==> config.mk <==
export PLATFORM = ihp-sg13g2
export DESIGN_NAME = ast_width_divider
export DESIGN_NICKNAME = d
export VERILOG_FILES = /design/src/rtl/ast_width_divider.sv
export SDC_FILE = /design/constraint.sdc
export NUM_CORES = 1
export LEC_CHECK = 0
export BUFFER_PORTS_ARGS = -buffer_cell sg13g2_buf_2
export CORE_MARGIN = 20
export CORE_UTILIZATION = 40
export CTS_CLUSTER_DIAMETER = 200
export DETAILED_ROUTE_END_ITERATION = 6
export PLACE_DENSITY_LB_ADDON = 0.25
export SLEW_MARGIN = 20
export SYNTH_ARGS = -nofsm -noshare
export SYNTH_HDL_FRONTEND = slang
export SYNTH_SLANG_ARGS = --single-unit
==> constraint.sdc <==
create_clock -name clk -period 1.9 [get_ports clk]
set_input_delay 0.285 -clock clk [delete_from_list [all_inputs] [get_ports clk]]
set_output_delay 0.285 -clock clk [all_outputs]
set_load 0.02 [all_outputs]
==> src/rtl/ast_width_divider.sv <==
// ast_width_divider: Avalon-ST wide-to-narrow width converter.
// One wide word is held and shifted out MSB-first as narrow beats.
module ast_width_divider #(
  parameter int DATA_IN_W   = 64,
  parameter int DATA_OUT_W  = 16,
  parameter int CHANNEL_W   = 10,
  parameter int EMPTY_IN_W  = $clog2(DATA_IN_W/8),
  parameter int EMPTY_OUT_W = (DATA_OUT_W > 8) ?
                              $clog2(DATA_OUT_W/8) : 1
) (
  input  logic                   clk,
  input  logic                   srst,
  input  logic [DATA_IN_W-1:0]   ast_data_i,
  input  logic                   ast_startofpacket_i,
  input  logic                   ast_endofpacket_i,
  input  logic                   ast_valid_i,
  input  logic [EMPTY_IN_W-1:0]  ast_empty_i,
  input  logic [CHANNEL_W-1:0]   ast_channel_i,
  output logic                   ast_ready_o,
  output logic [DATA_OUT_W-1:0]  ast_data_o,
  output logic                   ast_startofpacket_o,
  output logic                   ast_endofpacket_o,
  output logic                   ast_valid_o,
  output logic [EMPTY_OUT_W-1:0] ast_empty_o,
  output logic [CHANNEL_W-1:0]   ast_channel_o,
  input  logic                   ast_ready_i
);

  localparam int K     = DATA_IN_W / DATA_OUT_W;
  localparam int BI    = DATA_IN_W / 8;
  localparam int BO    = DATA_OUT_W / 8;
  localparam int IDX_W = $clog2(K);

  localparam logic [0:0] IDLE = 1'b0;
  localparam logic [0:0] SEND = 1'b1;

  logic [0:0]             state;
  logic [IDX_W-1:0]       idx;
  logic [IDX_W-1:0]       last;
  logic [DATA_IN_W-1:0]   word;
  logic                   sop_q;
  logic                   eop_q;
  logic [CHANNEL_W-1:0]   chan;
  logic [EMPTY_OUT_W-1:0] pad;

  logic [31:0]            vb;
  logic [31:0]            nb;
  logic [IDX_W-1:0]       last_n;
  logic [EMPTY_OUT_W-1:0] pad_n;

  logic at_last;
  logic take;
  logic give;

  // Beat count and trailing pad of the incoming word.
  always_comb begin
    vb = 32'(BI);
    if (ast_endofpacket_i)
      vb = 32'(BI) - 32'(ast_empty_i);
    nb = (vb + 32'(BO) - 32'd1) / 32'(BO);
    last_n = IDX_W'(K - 1);
    if (ast_endofpacket_i)
      last_n = IDX_W'(nb - 32'd1);
    pad_n = EMPTY_OUT_W'(nb * 32'(BO) - vb);
  end

  assign at_last     = (idx == last);
  assign ast_valid_o = (state == SEND);
  // ready_i feeds ready_o so a new word loads on the last beat.
  assign ast_ready_o = (state == IDLE) ||
                       (at_last && ast_ready_i);

  assign take = ast_valid_i && ast_ready_o;
  assign give = ast_valid_o && ast_ready_i;

  assign ast_data_o          = word[DATA_IN_W-1 -: DATA_OUT_W];
  assign ast_startofpacket_o = ast_valid_o && sop_q &&
                               (idx == '0);
  assign ast_endofpacket_o   = ast_valid_o && eop_q && at_last;
  assign ast_empty_o         = ast_endofpacket_o ? pad : '0;
  assign ast_channel_o       = chan;

  always_ff @(posedge clk or posedge srst) begin
    if (srst) begin
      state <= IDLE;
      idx   <= '0;
      last  <= '0;
      word  <= '0;
      sop_q <= 1'b0;
      eop_q <= 1'b0;
      chan  <= '0;
      pad   <= '0;
    end else if (take) begin
      state <= SEND;
      idx   <= '0;
      last  <= last_n;
      word  <= ast_data_i;
      sop_q <= ast_startofpacket_i;
      eop_q <= ast_endofpacket_i;
      chan  <= ast_channel_i;
      pad   <= pad_n;
    end else if (give) begin
      if (at_last) begin
        state <= IDLE;
      end else begin
        idx  <= idx + IDX_W'(1);
        word <= word << DATA_OUT_W;
      end
    end
  end

endmodule

Yosys cells after proc, flatten, opt, wreduce, memory -nomap -nowiden
Cells that the tools add are included.
- bitwise logic cells: 1
- muxes and demuxes: 12
- $add $sub $neg: 6
- equality and inequality tests: 2
- reduce and logical (&&, ||, !) cells: 13
- operators with widths (operator ; count):
    $mux 64 ; 3
    $mux 2 ; 4
    $logic_and 1x1->1 ; 7
    $mux 1 ; 4
    $reduce_and 2->1 ; 2
    $reduce_bool 2->1 ; 2
    $add 3x2->3 const B ; 1
    $mux 3 ; 1
    $sub 1x3->3 const A ; 1
    $sub 3x1->3 const B ; 1
    $add 2x1->2 const B ; 1
    $eq 2x2->1 ; 1
    $logic_not 2->1 ; 1
    $ne 2x1->1 const B ; 1
    $sub 2x1->2 const B ; 1
    $logic_or 1x1->1 ; 1
    $not 1->1 ; 1
    $sub 1x1->1 const A ; 1
- register bits: 82
- output and inout bits: 31
- bits of input ports: 83
- logic and storage cells: 42

Longest topological paths before layout
Gate-level depths: netlist of run 1.
- depth in word-level cells: 6
- gate-level depth with buffers: 7
- gate-level depth less buffers: 4

Worst setup path before layout of run 1
OpenSTA, ideal clock, no wires.
- path kind: reg2out
- from: reg idx[0]
- to: out ast_empty_o
- data arrival time: 0.926 ns
- cell stages (with the launch flop): 6
- data required time: 1.615 ns
- path buffers: 1
- setup slack: 0.689 ns
- path through: dfrbpq_1 xnor2_1 and2_1 buf_2 and3_1 and2_1
- longest elaborated chain between the ends: 3
- ends and longest elaborated chain (element ; RTL line ; source):
    start, declared ; 38 ; logic [IDX_W-1:0] idx;
    start signal, assigned ; 106 ; idx <= idx + IDX_W'(1);
    $eq 2x2->1 ; 67 ; assign at_last = (idx == last);
    $logic_and 1x1->1 ; 79 ; assign ast_endofpacket_o = ast_valid_o && eop_q && at_last;
    net ast_endofpacket_o ; 22 ; output logic ast_endofpacket_o,
    $mux 1 ; 80 ; assign ast_empty_o = ast_endofpacket_o ? pad : '0;
    end, declared ; 24 ; output logic [EMPTY_OUT_W-1:0] ast_empty_o,
The timed path passes the listed nets, and every way through them passes these cells.

Worst setup path in the final report of run 1
- from: reg idx[0]
- to: out ast_empty_o
- longest elaborated chain between the ends: 3
- ends and longest elaborated chain (element ; RTL line):
    $eq 2x2->1 ; 67
    $logic_and 1x1->1 ; 79
    $mux 1 ; 80
No other way between the ends.

==> results.cfg, run 1 <==
[run_status]
status = finished, violations left
violations = fanout limit

[floorplan]
taps = 0
start_util = 0.418
die_w_um = 182
coreArea_mm2 = 0.0193
rows = 36
dieArea_mm2 = 0.0331
io_pins = 114
die_h_um = 182

[cts]
ctsRootBufferMaster = buf_8
cts_buffer_depth = 2
clk_pin_slew_ns = 0.03
cts_resized = 0
cts_tree = done
postCtsSetupRepairBufs = 0
h-tree-depth = 4
clk_latency_ns = 0.29
clock_sinks = 82
numCtsBuffers = 17
hold_buffers = 0

[synth]
synthCells = 495
synthesis.area_mm2 = 0.00806
synth-seq-cells = 82
yosysSeqAreaShare = 0.499
synth_warnings = 1
synth_cell_types = 22
synth_nets = 578
syn_avg_cell_area_um2 = 16.3

[route]
metal4_length_um = 310
vias_per_cell = 5.93
drtAntennaViolNets = 0
drcViolationCount = 0
wl_metal2_um = 8770
wl_um = 17700
dr.pass1.iters = 4
wl_per_cell_um = 27.0
drt-initial-drc-count = 181
route.metal3.wl_um = 8580
num_vias = 3879

[final_layout]
drive_gt1_frac = 0.205
final_common_cell = buf_2
fin_area_mm2 = 0.00997
diodes = 0
final_nets = 725
fin_util = 0.517
fin_cells = 654
fill_cells = 1142
area_delta_synth_final_pct = 23.7
final_cell_mix = buf_2 (115), o21ai_1 (85), nand2b_1 (82), dfrbpq_1 (82), buf_1 (71)

[global_route]
grt_max_degree = 17
grt_usage = 0.0728
antenna_found_initial = 0
gr-total-overflow = 0
grt_pass1_vias = 4213
grt_pass1_wl_um = 27700

[power]
peakVddDrop_uv = 10700
power.density_mw_per_mm2 = 821
p_leak_nw = 637

[timing]
rsz0062_at_grt = false
hold_ws_ns = 0.169
post-route-period-util = 0.867
hold_viol_final = 0
fin_tns_setup_ns = 0
maxSlewHeadroom = 0.857
fmax_mhz = 607
drv_fanout = 1
slew_violations = 0
worst_pin_slew_ns = 0.357
finalCriticalPeriod_ns = 1.65
skew_ns = 0.00221
setup_viol = 0

[min_path]
hold_class = in -> reg

[place]
dpl_cell_area_mm2 = 0.00914
gp_congestion = 0.555
dp_cells = 623
io_buffers = 113
post-dp-hpwl_um = 14200

[worst_setup_path]
cp_max_fo = 8
worstSetupEndpointType = output pin
critical_path_class = reg -> out
cp_data_required_time_ns = 1.62
critPathLaunchType = register
crit_arrival_ns = 1.36

[job]
drv_cap = 0
-- path summary, 6_finish.rpt --
path,slack [ns],cells after the start,startpoint,to
min in group asynchronous,0.25,2,srst,ast_channel_o[9]$_DFFE_PP0P_
min reg2reg,0.30,2,word[56]$_DFFE_PP0P_,word[56]$_DFFE_PP0P_
min,0.17,3,ast_data_i[58],word[58]$_DFFE_PP0P_
max,0.25,5,idx[0]$_DFFE_PP0P_,ast_empty_o
max reg2reg,0.40,6,idx[0]$_DFFE_PP0P_,word[49]$_DFFE_PP0P_
max in group asynchronous,1.12,4,srst,word[50]$_DFFE_PP0P_
-- cells in the mapped netlist --
master | number | share of area
o21ai_1 | 85 | 0.096
and2_1 | 3 | 0.0034
a221oi_1 | 7 | 0.013
mux2_1 | 32 | 0.072
buf_8 | 2 | 0.0059
nor4_1 | 1 | 0.0014
a21oi_1 | 3 | 0.0034
nand2b_1 | 82 | 0.092
nor2b_1 | 23 | 0.026
or2_1 | 41 | 0.046
and3_1 | 1 | 0.0016
nand3_1 | 2 | 0.0023
inv_1 | 20 | 0.014
a21oi_2 | 1 | 0.0018
a21o_1 | 1 | 0.0016
xnor2_1 | 3 | 0.0054
dfrbpq_1 | 82 | 0.50
nor2_1 | 1 | 0.00090
buf_1 | 43 | 0.039
buf_2 | 13 | 0.015
nand2_1 | 8 | 0.0072
a22oi_1 | 41 | 0.055
-- report_power, final --
group	switching [mW]	internal [mW]
clock	0.569	1.28
sequential	0.344	3.48
combinational	1.29	1.22
-- cells by family (layout without fill, tap and decap cells) --
| family | Yosys count | count (layout) | share of synthesized area |
|---|---|---|---|
| AOI/OAI and AO/OA | 138 | 138 | 0.170 |
| DFF | 82 | 82 | 0.499 |
| xor gates and xnor gates | 3 | 3 | 0.00540 |
| and+or+nand+nor | 162 | 162 | 0.181 |
| muxes | 32 | 32 | 0.0721 |
| buffers and inverters | 78 | 237 | 0.0727 |
-- routing by layer --
layer | up-vias | GRT usage | part of all wire
Metal2 | 1768 | 0.169 | 0.50
Metal3 | 69 | 0.127 | 0.49
Metal5 | - | 0 | 0
Metal1 | 2042 | - | -
Metal4 | 0 | 0 | 0.018
-- per-stage QoR --
stage	setup WS (ns)	power [mW]
6_report	0.253	8.18
5_1_grt	0.139	8.64
4_1_cts	0.240	8.24
3_5_place_dp	0.433	6.36
3_3_place_gp	0.530	6.28
2_1_floorplan	0.689	5.65
-- registers in the layout (all words and copies together) (netlist names) --
signal         cells
word              64
ast_channel_o     10
idx                2
last               2
ast_valid_o        1
eop_q              1
pad                1
sop_q              1
-- cell type report --
cell class | count | area (um^2) | area share
flip-flops and latches | 82 | 4020 | 0.403
multi-input cells | 335 | 3460 | 0.347
repair buffers | 186 | 1560 | 0.156
clock buffers | 17 | 749 | 0.0752
inverters | 20 | 111 | 0.0111
clock inverters | 14 | 76.2 | 0.00764
-- worst max-delay path, cell delays in order (launching register included) --
cell	delay, ns
dfrbpq_1	0.24
xnor2_1	0.22
and2_1	0.23
and3_1	0.18
and2_1	0.10
buf_2	0.09
(Power assumes the default switching activity.)
==> run 2, diff against run 1 <==
==> constraint.sdc (replaced) <==
create_clock -name clk -period 1.9 [get_ports clk]
set_input_delay 0.475 -clock clk [delete_from_list [all_inputs] [get_ports clk]]
set_output_delay 0.475 -clock clk [all_outputs]
set_load 0.02 [all_outputs]
==> results.cfg, run 2 (synthesized netlist as in run 1, its figures left out) <==
[floorplan]
rows = 36
die_w_um = 182
dieArea_mm2 = 0.0331
taps = 0
die_h_um = 182
io_pins = 114
coreArea_mm2 = 0.0193
start_util = 0.418

[timing]
setup_viol = 0
fin_tns_setup_ns = 0
maxSlewHeadroom = 0.858
hold_viol_final = 0
slew_violations = 0
worst_pin_slew_ns = 0.357
fin_ws_ns = 0.135
rsz0062_at_grt = false
hold_ws_ns = 0.299
drv_fanout = 1
post-route-period-util = 0.929
fmax_mhz = 567
skew_ns = 0.00687
finalCriticalPeriod_ns = 1.77

[global_route]
antenna_found_initial = 0
grt_max_degree = 17
busiest_layer = Metal2
gr-usage-metal3 = 0.129
gr-total-overflow = 0
use_metal4 = 0
grt_pass1_vias = 4105
grt_pass1_wl_um = 26900
grt_usage = 0.0712
grtUsagemetal2 = 0.159

[route]
drt-initial-drc-count = 181
wl_per_cell_um = 26.7
dr.pass1.iters = 4
wl_um = 17500
num_vias = 3856
drtAntennaViolNets = 0
vias_per_cell = 5.89
drcViolationCount = 0

[cts]
numCtsBuffers = 17
ctsRootBufferMaster = buf_8
cts_buffer_depth = 2
clock_sinks = 82
h-tree-depth = 4
clk_pin_slew_ns = 0.03
hold_buffers = 0
cts_resized = 0
postCtsSetupRepairBufs = 0
cts_tree = done
clk_latency_ns = 0.30

[power]
p_leak_nw = 648
finalPower_mw = 8.18
peakVddDrop_uv = 10100
power.density_mw_per_mm2 = 820

[final_layout]
diodes = 0
final_nets = 726
area_delta_synth_final_pct = 23.8
regMostFlops = word
fin_area_mm2 = 0.00998
final_cell_mix = buf_2 (115), o21ai_1 (85), nand2b_1 (82), dfrbpq_1 (82), buf_1 (72)
fin_cells = 655
fin_util = 0.518
drive_gt1_frac = 0.206
largest_register_ffs = 64
fill_cells = 1103
final_common_cell = buf_2

[place]
post-dp-hpwl_um = 13900
io_buffers = 113
dp_slack_ns = 0.334
dpl_cell_area_mm2 = 0.00915
gp_congestion = 0.557
dp_cells = 624

[min_path]
hold_class = reg -> reg

[run_status]
status = finished, violations left
violations = fanout limit

[worst_setup_path]
crit_arrival_ns = 1.29
critical_path_class = reg -> out
cp_max_fo = 8
cp_data_required_time_ns = 1.42
worstSetupEndpointType = output pin
critPathLaunchType = register

[job]
drv_cap = 0
## run 2: cell types whose count changed in the layout (fill, tap and decap cells not counted)
cell / previous run / this run
and2_1: 3 / 2
and2_2: 0 / 1
buf_1: 71 / 72
## run 2: area by class of cell
cell class | count | area, um^2 | share of cell area
inverter | 20 | 111 | 0.0111
timing repair buffer | 187 | 1570 | 0.157
clock buffer | 17 | 749 | 0.0751
clock inverter | 14 | 76.2 | 0.00764
sequential | 82 | 4020 | 0.403
multi-input combinational | 335 | 3460 | 0.347
## run 2: power breakdown
| group | internal, mW | switching [mW] | total (mW) |
|---|---|---|---|
| Clock | 1.28 | 0.585 | 1.87 |
| Combinational | 1.21 | 1.29 | 2.51 |
| Sequential | 3.48 | 0.331 | 3.81 |
| Total | 5.97 | 2.21 | 8.18 |
## run 2: critical path, cell delays in order, from the launching register on
cell,delay (ns)
dfrbpq_1,0.23
xnor2_1,0.19
and2_2,0.21
and3_1,0.17
and2_1,0.10
buf_2,0.10
## run 2: layer usage
layer	part of all wire	wire (um)
Metal2	0.48	8450
Metal3	0.50	8790
Metal4	0.014	253
Metal5	0	0
## run 2: worst paths after layout
kind / start / to / slack (ns) / cells past startpoint
worst max-delay path: idx[0]$_DFFE_PP0P_ / ast_empty_o / 0.13 / 5
worst min-delay path: word[62]$_DFFE_PP0P_ / word[62]$_DFFE_PP0P_ / 0.30 / 2
worst max register to register: idx[0]$_DFFE_PP0P_ / word[18]$_DFFE_PP0P_ / 0.37 / 7
worst min register to register: word[62]$_DFFE_PP0P_ / word[62]$_DFFE_PP0P_ / 0.30 / 2
max in group asynchronous: srst / word[48]$_DFFE_PP0P_ / 0.91 / 4
min in group asynchronous: srst / ast_channel_o[0]$_DFFE_PP0P_ / 0.44 / 2
==> run 3, diff against run 2 <==
--- a/config.mk
+++ b/config.mk
@@ -11,6 +11,7 @@
 export CTS_CLUSTER_DIAMETER = 200
 export DETAILED_ROUTE_END_ITERATION = 6
 export PLACE_DENSITY_LB_ADDON = 0.25
+export REMOVE_ABC_BUFFERS = 1
 export SLEW_MARGIN = 20
 export SYNTH_ARGS = -nofsm -noshare
 export SYNTH_HDL_FRONTEND = slang
==> results.cfg, run 3 (synthesized netlist as in run 1, its figures left out) <==
[route]
drtAntennaViolNets = 0
drt-initial-drc-count = 193
num_vias = 3867
wl_per_cell_um = 27.3
drcViolationCount = 0
vias_per_cell = 5.91
wl_um = 17900
dr.pass1.iters = 4

[final_layout]
largest_register_ffs = 64
fin_util = 0.518
regMostFlops = word
final_common_cell = buf_2
drive_gt1_frac = 0.211
diodes = 0
area_delta_synth_final_pct = 23.8
ff_latch_area_mm2 = 0.00402
final_nets = 725
fin_cells = 654
final_cell_mix = buf_2 (120), o21ai_1 (85), nand2b_1 (82), dfrbpq_1 (82), buf_1 (66)
fill_cells = 1119
multi_input_area_mm2 = 0.00346

[worst_setup_path]
cpMaxStageDelayCell = dfrbpq_1
cpPeakStageDelay_ns = 0.24
path_delay_family = simple AND/OR/NAND/NOR gates
worstSetupEndpointType = output pin
cp_max_fo = 5
r2r-start = idx[0]$_DFFE_PP0P_
path_cells = xnor2_1, and2_1, and3_1, and2_1, buf_2
crit_arrival_ns = 1.22
r2r_cells = 7
crit_buf_inv = 1
critical_path_class = reg -> out
r2r_slack_ns = 0.29
critical_path.reg2reg.endpoint = word[18]$_DFFE_PP0P_
critPathLaunchType = register
cp_data_required_time_ns = 1.42
crit_path_frequent_cell = and2_1

[timing]
rsz0062_at_grt = false
post-route-period-util = 0.893
hold_viol_final = 0
setup_viol = 0
drv_fanout = 1
slew_violations = 0
skew_ns = 0.00956
finalCriticalPeriod_ns = 1.70
worst_pin_slew_ns = 0.537
maxSlewHeadroom = 0.786
fmax_mhz = 589
fin_ws_ns = 0.204

[run_status]
status = finished, violations left
violations = fanout limit

[global_route]
grt_max_degree = 17
antenna_found_initial = 0
grt_usage = 0.0733
gr-total-overflow = 0
grt_pass1_vias = 4170
grt_pass1_wl_um = 27600

[place]
post-dp-hpwl_um = 14000
gp_congestion = 0.557
io_buffers = 113
dp_cells = 623
dp_slack_ns = 0.331

[power]
finalPower_mw = 8.22
power.density_mw_per_mm2 = 824
p_leak_nw = 646
peakVddDrop_uv = 15100

[cts]
cts_tree = done
numCtsBuffers = 17
cts_resized = 0
postCtsSetupRepairBufs = 0
clk_latency_ns = 0.30
clk_pin_slew_ns = 0.03
cts_buffer_depth = 2
clock_sinks = 82
ctsRootBufferMaster = buf_8
h-tree-depth = 4
hold_buffers = 0

[floorplan]
rows = 36
io_pins = 114
taps = 0
die_h_um = 182
die_w_um = 182
coreArea_mm2 = 0.0193
dieArea_mm2 = 0.0331
start_util = 0.418

[min_path]
whs_path_depth = 2
hold_class = reg -> reg
worstHoldStart = word[57]$_DFFE_PP0P_
hold_end = word[57]$_DFFE_PP0P_

[job]
drv_cap = 0
==> run 3: changes by cell type in the layout (fill, tap and decap cells not counted), sizes merged <==
cell	before	now
buf	204	203
==> run 3: cell type report <==
cell class / count / share of cell area
clock inverter: 14 / 0.00764
multi-input combinational: 335 / 0.346
sequential: 82 / 0.403
inverter: 20 / 0.0109
timing repair buffer: 186 / 0.157
clock buffer: 17 / 0.0751
==> run 3: where the power goes <==
part	switching, mW	internal (mW)
combinational	1.36	1.22
clock	0.573	1.28
sequential	0.311	3.48
total	2.24	5.97
==> run 3: through the flow <==
| step | TNS (ns) | instance area [um^2] | hold WS (ns) |
|---|---|---|---|
| after global placement | 0 | 9150 | 0.288 |
| final | 0 | 9980 | 0.299 |
| after floorplan | -16.74 | 7580 | 0.289 |
| after CTS | 0 | 9980 | 0.303 |
| after detailed placement | 0 | 9150 | 0.295 |
| after global routing | 0 | 9980 | 0.300 |
==> run 3: tightest hold or removal path: cells and delay by family, from the launching register on <==
kind,cells,cell delay [ns]
AOI/OAI and AO/OA,1,0.06
DFF,1,0.17
buffers and inverters,1,0.03
==> run 3: worst max-delay path by stage <==
stage | startpoint | endpoint | slack (ns) | cells past startpoint
finish | idx[0]$_DFFE_PP0P_ | ast_empty_o | 0.20 | 5
global route | idx[0]$_DFFE_PP0P_ | ast_empty_o | 0.12 | 5
CTS | idx[0]$_DFFE_PP0P_ | ast_empty_o | 0.20 | 5
detailed placement | idx[0]$_DFFE_PP0P_ | word[18]$_DFFE_PP0P_ | 0.33 | 7
global placement | idx[0]$_DFFE_PP0P_ | word[17]$_DFFE_PP0P_ | 0.37 | 7
floorplan | srst | ast_channel_o[0]$_DFFE_PP0P_ | -0.20 | 1
==> run 3: routing by layer <==
metal	GRT usage	routed length, um	part of all wire	vias to the layer above
Metal2	0.166	8840	0.49	1758
Metal5	0	0	0	-
Metal3	0.130	8750	0.49	65
Metal4	0.000676	274	0.015	0
Metal1	-	-	-	2044
